===== config.mk =====
export PLATFORM = asap7
export DESIGN_NAME = core_dmem_port
export DESIGN_NICKNAME = d
export VERILOG_FILES = /design/src/rtl/core_dmem_port.sv
export SDC_FILE = /design/constraint.sdc
export NUM_CORES = 1
export LEC_CHECK = 0
export ABC_CLOCK_PERIOD_IN_PS = 290
export BUFFER_PORTS_ARGS = -buffer_cell BUFx3_ASAP7_75t_R
export CAP_MARGIN = 20
export CORE_UTILIZATION = 40
export CORNER = TC
export DETAILED_ROUTE_END_ITERATION = 10
export HOLD_SLACK_MARGIN = 2.0
export MAX_ROUTING_LAYER = M5
export PLACE_DENSITY = 0.69
export SLEW_MARGIN = 5
export SYNTH_ARGS = -nofsm -noshare
export SYNTH_HDL_FRONTEND = slang
export SYNTH_SLANG_ARGS = --single-unit

===== constraint.sdc =====
# times in ps, capacitances in fF
create_clock -name clk -period 290 [get_ports clk]
set_input_delay 43.5 -clock clk [delete_from_list [all_inputs] [get_ports clk]]
set_output_delay 43.5 -clock clk [all_outputs]
set_load 1 [all_outputs]

===== src/rtl/core_dmem_port.sv =====
// Per-core data-memory initiator: accepts one load/store at a time from the
// execute stage, drives one-cycle memory strobes, and returns a response.
module core_dmem_port #(
  parameter int unsigned TAM     = 16,
  parameter int unsigned Lmem    = 8,
  parameter int unsigned CORE_ID = 0
) (
  input  logic           clk,
  input  logic           rst,
  input  logic           req_valid,
  output logic           req_ready,
  input  logic           req_write,
  input  logic [TAM-1:0] req_addr,
  input  logic [TAM-1:0] req_wdata,
  output logic           rsp_valid,
  input  logic           rsp_ready,
  output logic [TAM-1:0] rsp_rdata,
  output logic           rsp_err,
  input  logic           peer_shared_wr,
  output logic [TAM-1:0] dataADDR,
  output logic [TAM-1:0] dataIN,
  output logic           dataLoad,
  output logic           dataWrite,
  input  logic [TAM-1:0] dataOUT
);

  typedef enum logic [1:0] {IDLE, ISSUE, HOLD, RESP} state_t;

  state_t state;

  // Any address bit above the shared-select bit lies outside both windows.
  logic addr_err_c;
  assign addr_err_c = |req_addr[TAM-1:Lmem+1];

  // The strobe registers carry the latched request during ISSUE, so a
  // core-1 shared store colliding with the peer's shared store is detected
  // directly from them; the memory defers that write by one cycle.
  logic hold_c;
  assign hold_c = (CORE_ID == 32'd1) && dataWrite && dataADDR[Lmem] && peer_shared_wr;

  // Request/strobe/response sequencing with all outputs registered.
  always_ff @(posedge clk or posedge rst) begin
    if (rst) begin
      state     <= IDLE;
      req_ready <= 1'b0;
      rsp_valid <= 1'b0;
      rsp_err   <= 1'b0;
      rsp_rdata <= TAM'(0);
      dataADDR  <= TAM'(0);
      dataIN    <= TAM'(0);
      dataLoad  <= 1'b0;
      dataWrite <= 1'b0;
    end else begin
      case (state)
        IDLE: begin
          if (req_valid && req_ready) begin
            req_ready <= 1'b0;
            if (addr_err_c) begin
              rsp_valid <= 1'b1;
              rsp_err   <= 1'b1;
              state     <= RESP;
            end else begin
              dataLoad  <= ~req_write;
              dataWrite <= req_write;
              dataADDR  <= req_addr;
              dataIN    <= req_write ? req_wdata : TAM'(0);
              state     <= ISSUE;
            end
          end else begin
            req_ready <= 1'b1;
          end
        end
        ISSUE: begin
          dataLoad  <= 1'b0;
          dataWrite <= 1'b0;
          dataADDR  <= TAM'(0);
          dataIN    <= TAM'(0);
          if (dataLoad) begin
            rsp_rdata <= dataOUT;
          end
          if (hold_c) begin
            state <= HOLD;
          end else begin
            rsp_valid <= 1'b1;
            rsp_err   <= 1'b0;
            state     <= RESP;
          end
        end
        HOLD: begin
          rsp_valid <= 1'b1;
          rsp_err   <= 1'b0;
          state     <= RESP;
        end
        RESP: begin
          if (rsp_ready) begin
            rsp_valid <= 1'b0;
            rsp_err   <= 1'b0;
            req_ready <= 1'b1;
            state     <= IDLE;
          end
        end
        default: state <= IDLE;
      endcase
    end
  end

endmodule


==> results of run 1 <==
kinds of logic (layout without fill, tap and decap cells):
kind of cell    after synthesis  count (layout)  synth area share, %
simple gates                 59              59                 15.3
other cells                   1              55                0.124
flops                        55              55                 59.0
compound gates               49              49                 14.7
buf+inv                      70             208                 10.8
per-layer routing:
metal	vias up	routed length (um)	track usage (%)
M1	1071	-	-
M2	1444	265	15.1
M3	158	358	14.8
M4	70	69	2.91
M5	0	64	3.68
M6	0	0	-
M7	-	0	-
cell usage after synthesis:
master       instances  area share [%]
AND2x2              10             2.5
AND3x1              18             4.5
OR5x1                1            0.33
BUFx2                8             1.7
TIEHIx1              1            0.12
NAND2x1             19             4.7
OR4x1                1            0.29
NOR2x1               2            0.50
AO21x2               5             1.4
AND5x2               1            0.83
AO21x1               5             1.2
DFFASRHQNx1         55              59
AO32x1              16             5.3
OA211x2              2            0.66
INVx1               58             7.2
BUFx6f               3             1.2
OR3x1                3            0.74
BUFx12f              1            0.74
OAI21x1              1            0.33
OA21x2              20             5.8
OR2x2                4            0.99
power by group through the flow:
stage          clock network [mW]  registers (mW)  logic (mW)
4_1_cts                    0.0869           0.189       0.187
3_3_place_gp                    0           0.195       0.177
2_1_floorplan                   0           0.195       0.119
3_5_place_dp                    0           0.195       0.179
6_report                   0.0845           0.189       0.186
5_1_grt                    0.0917           0.191       0.196
timing repair:
item / CTS / global route
gates resized for setup: 0 / 0
hold buffers: 33 / 0
hold endpoints to repair: 33 / 0
endpoints found under the setup margin: 0 / 0
flip-flops by register name, indices dropped and copies added, names as in the netlist:
name / count
dataLoad: 1
rsp_err: 1
dataADDR: 16
dataIN: 16
state: 2
dataWrite: 1
req_ready: 1
rsp_rdata: 16
rsp_valid: 1
worst max path at each step:
stage	end	cells past startpoint	slack (ps)
floorplan	dataLoad	6	54
finish	dataADDR[13]	3	42
global placement	dataLoad	6	38
global route	dataADDR[15]	3	26
detailed placement	dataLoad	6	37
CTS	dataADDR[13]	3	38
worst reg2reg max path, stage by stage (launching register included):
cell	delay, ps
DFFASRHQNx1	85
OR2x2	76
BUFx3	44
AND3x1	26
cell type report:
type                       instances  area (um2)  area share (%)
tie                               55        2.41            4.71
multi-input combinational        108        10.6            20.8
sequential                        55        20.8            40.8
inverter                          58        2.55            5.00
timing repair buffer             144        12.2            24.0
tap                               68        1.98            3.88
clock buffer                       6       0.437           0.856
==> run metrics, run 1 <==
status finished, final reports clean; DRT iter0 DRCs 56; Synth warnings 1; class of the worst hold path in -> async; Final Cycle Share 85.4%; delay of the slowest critical-path stage 85 ps; CTS tree done; Worst VDD drop between 3000 and 4000 uV; R2R depth 3; delay-heaviest family, CP simple AND/OR/NAND/NOR gates; setup TNS 0 ps; setup slack, reg-to-reg 42 ps; Critical Path Source Type flip-flop; crit path time final 248 ps; Worst-Skew Late Latency approximately 57 ps; Unique masters post-synth 21; # IOs 107; clock network power share 18.4%; pwr/cell area around 9000 nW/um2; die area 130 um2; layout cell share with drive strength beyond 1 45.3%; Int Pwr 0.292 mW; final worst setup slack 42.4 ps; critical path data required time 330 ps; Post-DP Area 48.2 um2; H-tree depth 2; Worst Path Max Fanout 38; final setup vio count 0; Peak Freq about 4 GHz; Die X-Extent 11.4 um; Setup CP Type reg -> reg; via density per instance about 5.6; Final Hold Violating Endpoints 0; Finished Layout Cells 494; n_diodes 0; maximum buffer depth of the clock tree 2; gr usage total 9.65%; Seq/Total Area, Yosys between 50% and 60%; die height 11.4 um; crit path cell chain OR2x2, BUFx3, AND3x1; Least-Margin Pin Slew 126 ps; area grow syn2layout 44.6%; final net count just under 500; Slew Limit Fails 0; overall power between 0.4 and 0.5 mW; gp weighted congestion ~0.54; DRT antenna net count 0; HPWL after detailed placement 543 um; clock skew between 5 and 6 ps; Crit path arrival time 288 ps; WHS 2.81 ps; most common cell after layout, fill and taps aside BUFx3; first-pass GRT wire length around 1200 um; Core Area 85.8 um2; combinational share of power 40.4%; Slowest cell on crit path DFFASRHQNx1; synthesized cell area between 30 and 40 um2; worst r2r dst dataADDR[13]; max-cap check violation count 0; Worst-path clk slew 44 ps; TritonRoute pass-1 iters 3; CTS root buf BUFx2; Placement Rows 34; Pleak 42.3 nW; Finished Core Util 59.6%; syn avg cell area 0.151 um2; RSZ-0062 raised after global routing no; CTS Sinks 55; Detailed Route WL 757 um; sequential power share 41.2%; Port Buffers 105; nature of the critical path endpoint flip-flop; DRC viols 0; vias in the first global route 2,790; design area 51.1 um2; largest net degree at the start of global routing 39; Initial Utilization 41.2%; Net Sw Frac 36.3%; Post-CTS Setup Bufs 0; NetSw around 0.17 mW; worst slack, placed ~37 ps; DR vias about 2,700; Max transition margin 60.7%; register bit total from synthesis 55; Placed Cells incl. Taps 455; crit path buf inv count 1; Overflow after GRT 0; most frequent cells in the layout 109 x BUFx3, 57 x INVx1, 55 x DFFASRHQNx1, 55 x TIEHIx1, 39 x BUFx2; Avg WL per Cell between 1.5 and 2 um; Mapped Cells 234; Num CTS Buffers 5; reg2reg start state[0]; Crit. Startpoint state[0]; # fillers 504
Note: power is estimated with default switching activity, not from simulation.
==> run 2, diff against run 1 <==
- MAX_ROUTING_LAYER: M5 -> not set
==> run 2 against run 1 <==
Against the previous run: cell count rose by 0.40%; register-to-register slack got worse by 2 ps; non-clock buffer count rose by 1; largest cell class unchanged; core utilization rose by 0.44 points; global-route usage fell by 2.2 points; highest routed layer unchanged; clock power rose by 28%; first-iteration DRC count fell by 20%; final area rose by 0.74%; sequential power barely moved; fmax fell by 0.65%.
==> run metrics, run 2 (synthesis gave the netlist of run 1 again) <==
Pleak 42.8 nW (+1.3%); Placement Rows 34 (unchanged); RSZ-0062 raised after global routing no; Slew Limit Fails 0 (unchanged); largest net degree at the start of global routing 39 (unchanged); Peak Freq 4.01 GHz (-0.65%); TritonRoute pass-1 iters 3 (unchanged); Worst Path Max Fanout 38 (unchanged); Detailed Route WL 752 um (-0.66%); Least-Margin Pin Slew 125 ps (-1.21 ps); die area 130 um2 (unchanged); via density per instance 5.68 (+2.2%); # resized after CTS 0 (unchanged); setup TNS 0 ps (unchanged); CTS tree done; Worst VDD drop 3890 uV (+1.1%); Seq. cell area 20.8 um2 (unchanged); DR vias 2,816 (+2.7%); gr usage total 7.43% (-2.2 points); H-tree depth 2 (unchanged); Worst-Skew Late Latency 56 ps (about the same); n_diodes 0 (unchanged); Die X-Extent 11.4 um (unchanged); DRT iter0 DRCs 45 (-20%); final net count 482 (+0.21%); delay of the slowest critical-path stage 85 ps (about the same); # fillers 475 (-5.8%); biggest regs dataADDR x16, dataIN x16, rsp_rdata x16; # IOs 107 (unchanged); max-cap check violation count 0 (unchanged); layout cell share with drive strength beyond 1 45.6% (+0.26 points); crit path cell chain OR2x2, BUFx3, AND3x1; Crit path arrival time 290 ps (+3 ps); worst slack, placed 36.7 ps (-0.556 ps); critical path data required time 331 ps (about the same); class of the worst hold path in -> reg; status finished, final reports clean; Final Hold Violating Endpoints 0 (unchanged); Initial Utilization 41.2% (unchanged); HPWL after detailed placement 544 um (+0.18%); R2R depth 3 (unchanged); Overflow after GRT 0 (unchanged); Avg WL per Cell 1.52 um (-1.1%); most common cell after layout, fill and taps aside BUFx3; final setup vio count 0 (unchanged); clock skew 5.80 ps (+0.0177 ps); Final Cycle Share 85.9% (+0.56 points); Port Buffers 105 (unchanged); worst hold stages 3; crit path time final 249 ps (+1.61 ps); die height 11.4 um (unchanged); Core Area 85.8 um2 (unchanged); Setup CP Type reg -> reg; DRT antenna net count 0 (unchanged); vias in the first global route 2,878 (+3.2%); DRC viols 0 (unchanged); Critical Path Source Type flip-flop; area grow syn2layout 45.6%; multi-input logic area 10.6 um2 (unchanged); Slowest cell on crit path DFFASRHQNx1; gp weighted congestion 0.512 (-4.3%); CTS root buf BUFx2; CTS Sinks 55 (unchanged); maximum buffer depth of the clock tree 2 (unchanged); first-pass GRT wire length 1240 um (+1.1%); nature of the critical path endpoint flip-flop; pwr/cell area 9400 nW/um2 (+4.6%); Num CTS Buffers 5 (unchanged); final worst setup slack 40.8 ps (-1.61 ps); most frequent cells in the layout 109 x BUFx3, 57 x INVx1, 55 x DFFASRHQNx1, 55 x TIEHIx1, 39 x BUFx2; Worst-path clk slew 45 ps (about the same); Max transition margin 61.0% (+0.38 points)
## run 2: cell count changes in the layout (fill, tap and decap cells not counted)
cell,before,now
BUFx10,0,1
BUFx8,0,1
## run 2: worst paths after layout
check                                   start           end  slack [ps]
worst max register to register       state[0]  dataADDR[12]          41
min in group asynchronous                 rst  dataADDR[15]          17
max in group asynchronous                 rst     dataIN[8]         184
worst min register to register   dataADDR[14]  dataADDR[14]          61
worst min-delay path            req_wdata[12]    dataIN[12]          12
worst max-delay path                 state[0]  dataADDR[12]          41
## run 2: power breakdown
part / leakage, nW / total (mW) / switching (mW) / internal (mW)
logic: 34.0 / 0.186 / 0.0862 / 0.0999
clock network: 0.887 / 0.108 / 0.0645 / 0.0437
registers: 7.96 / 0.189 / 0.0180 / 0.171
total: 42.8 / 0.484 / 0.169 / 0.315
## run 2: what timing repair did
| item | in CTS | in global routing |
|---|---|---|
| endpoints found under the hold margin | 38 | 0 |
| hold buffers | 34 | 0 |
| setup buffers | 0 | 0 |
## run 2: stage by stage
stage | cells | cell area [um2] | hold slack, ps | util (%) | total power, mW
CTS | 496 | 51.5 | 9.34 | 60.0 | 0.488
detailed placement | 455 | 48.2 | 64.4 | 56.2 | 0.374
global placement | 455 | 48.2 | 64.3 | 56.2 | 0.372
finish | 496 | 51.5 | 11.7 | 60.0 | 0.484
global route | 496 | 51.5 | 7.55 | 60.0 | 0.503
floorplan | 288 | 37.7 | 49.8 | - | 0.315
## run 2: area by class of cell
cell class / count / area share [%]
Clock buffer: 7 / 1.45
Inverter: 58 / 4.96
Multi-Input combinational cell: 108 / 20.6
Sequential cell: 55 / 40.5
Tap cell: 68 / 3.85
Tie cell: 55 / 4.68
Timing Repair Buffer: 145 / 23.9
## run 2: critical path, delay by kind of cell (launching register included)
kind / cells / cell delay, ps
simple gates: 2 / 105
buf+inv: 1 / 42
flops: 1 / 85
## run 2: routing by layer
| layer | vias up | share of wire, % | wire (um) | GRT usage, % |
|---|---|---|---|---|
| M6 | 0 | 0 | 0 | 0 |
| M7 | - | 0 | 0 | 0 |
| M5 | 0 | 8.4 | 63 | 3.74 |
| M3 | 188 | 48 | 363 | 15.2 |
| M4 | 70 | 11 | 85 | 3.19 |
| M2 | 1484 | 32 | 241 | 14.4 |
| M1 | 1074 | - | - | - |
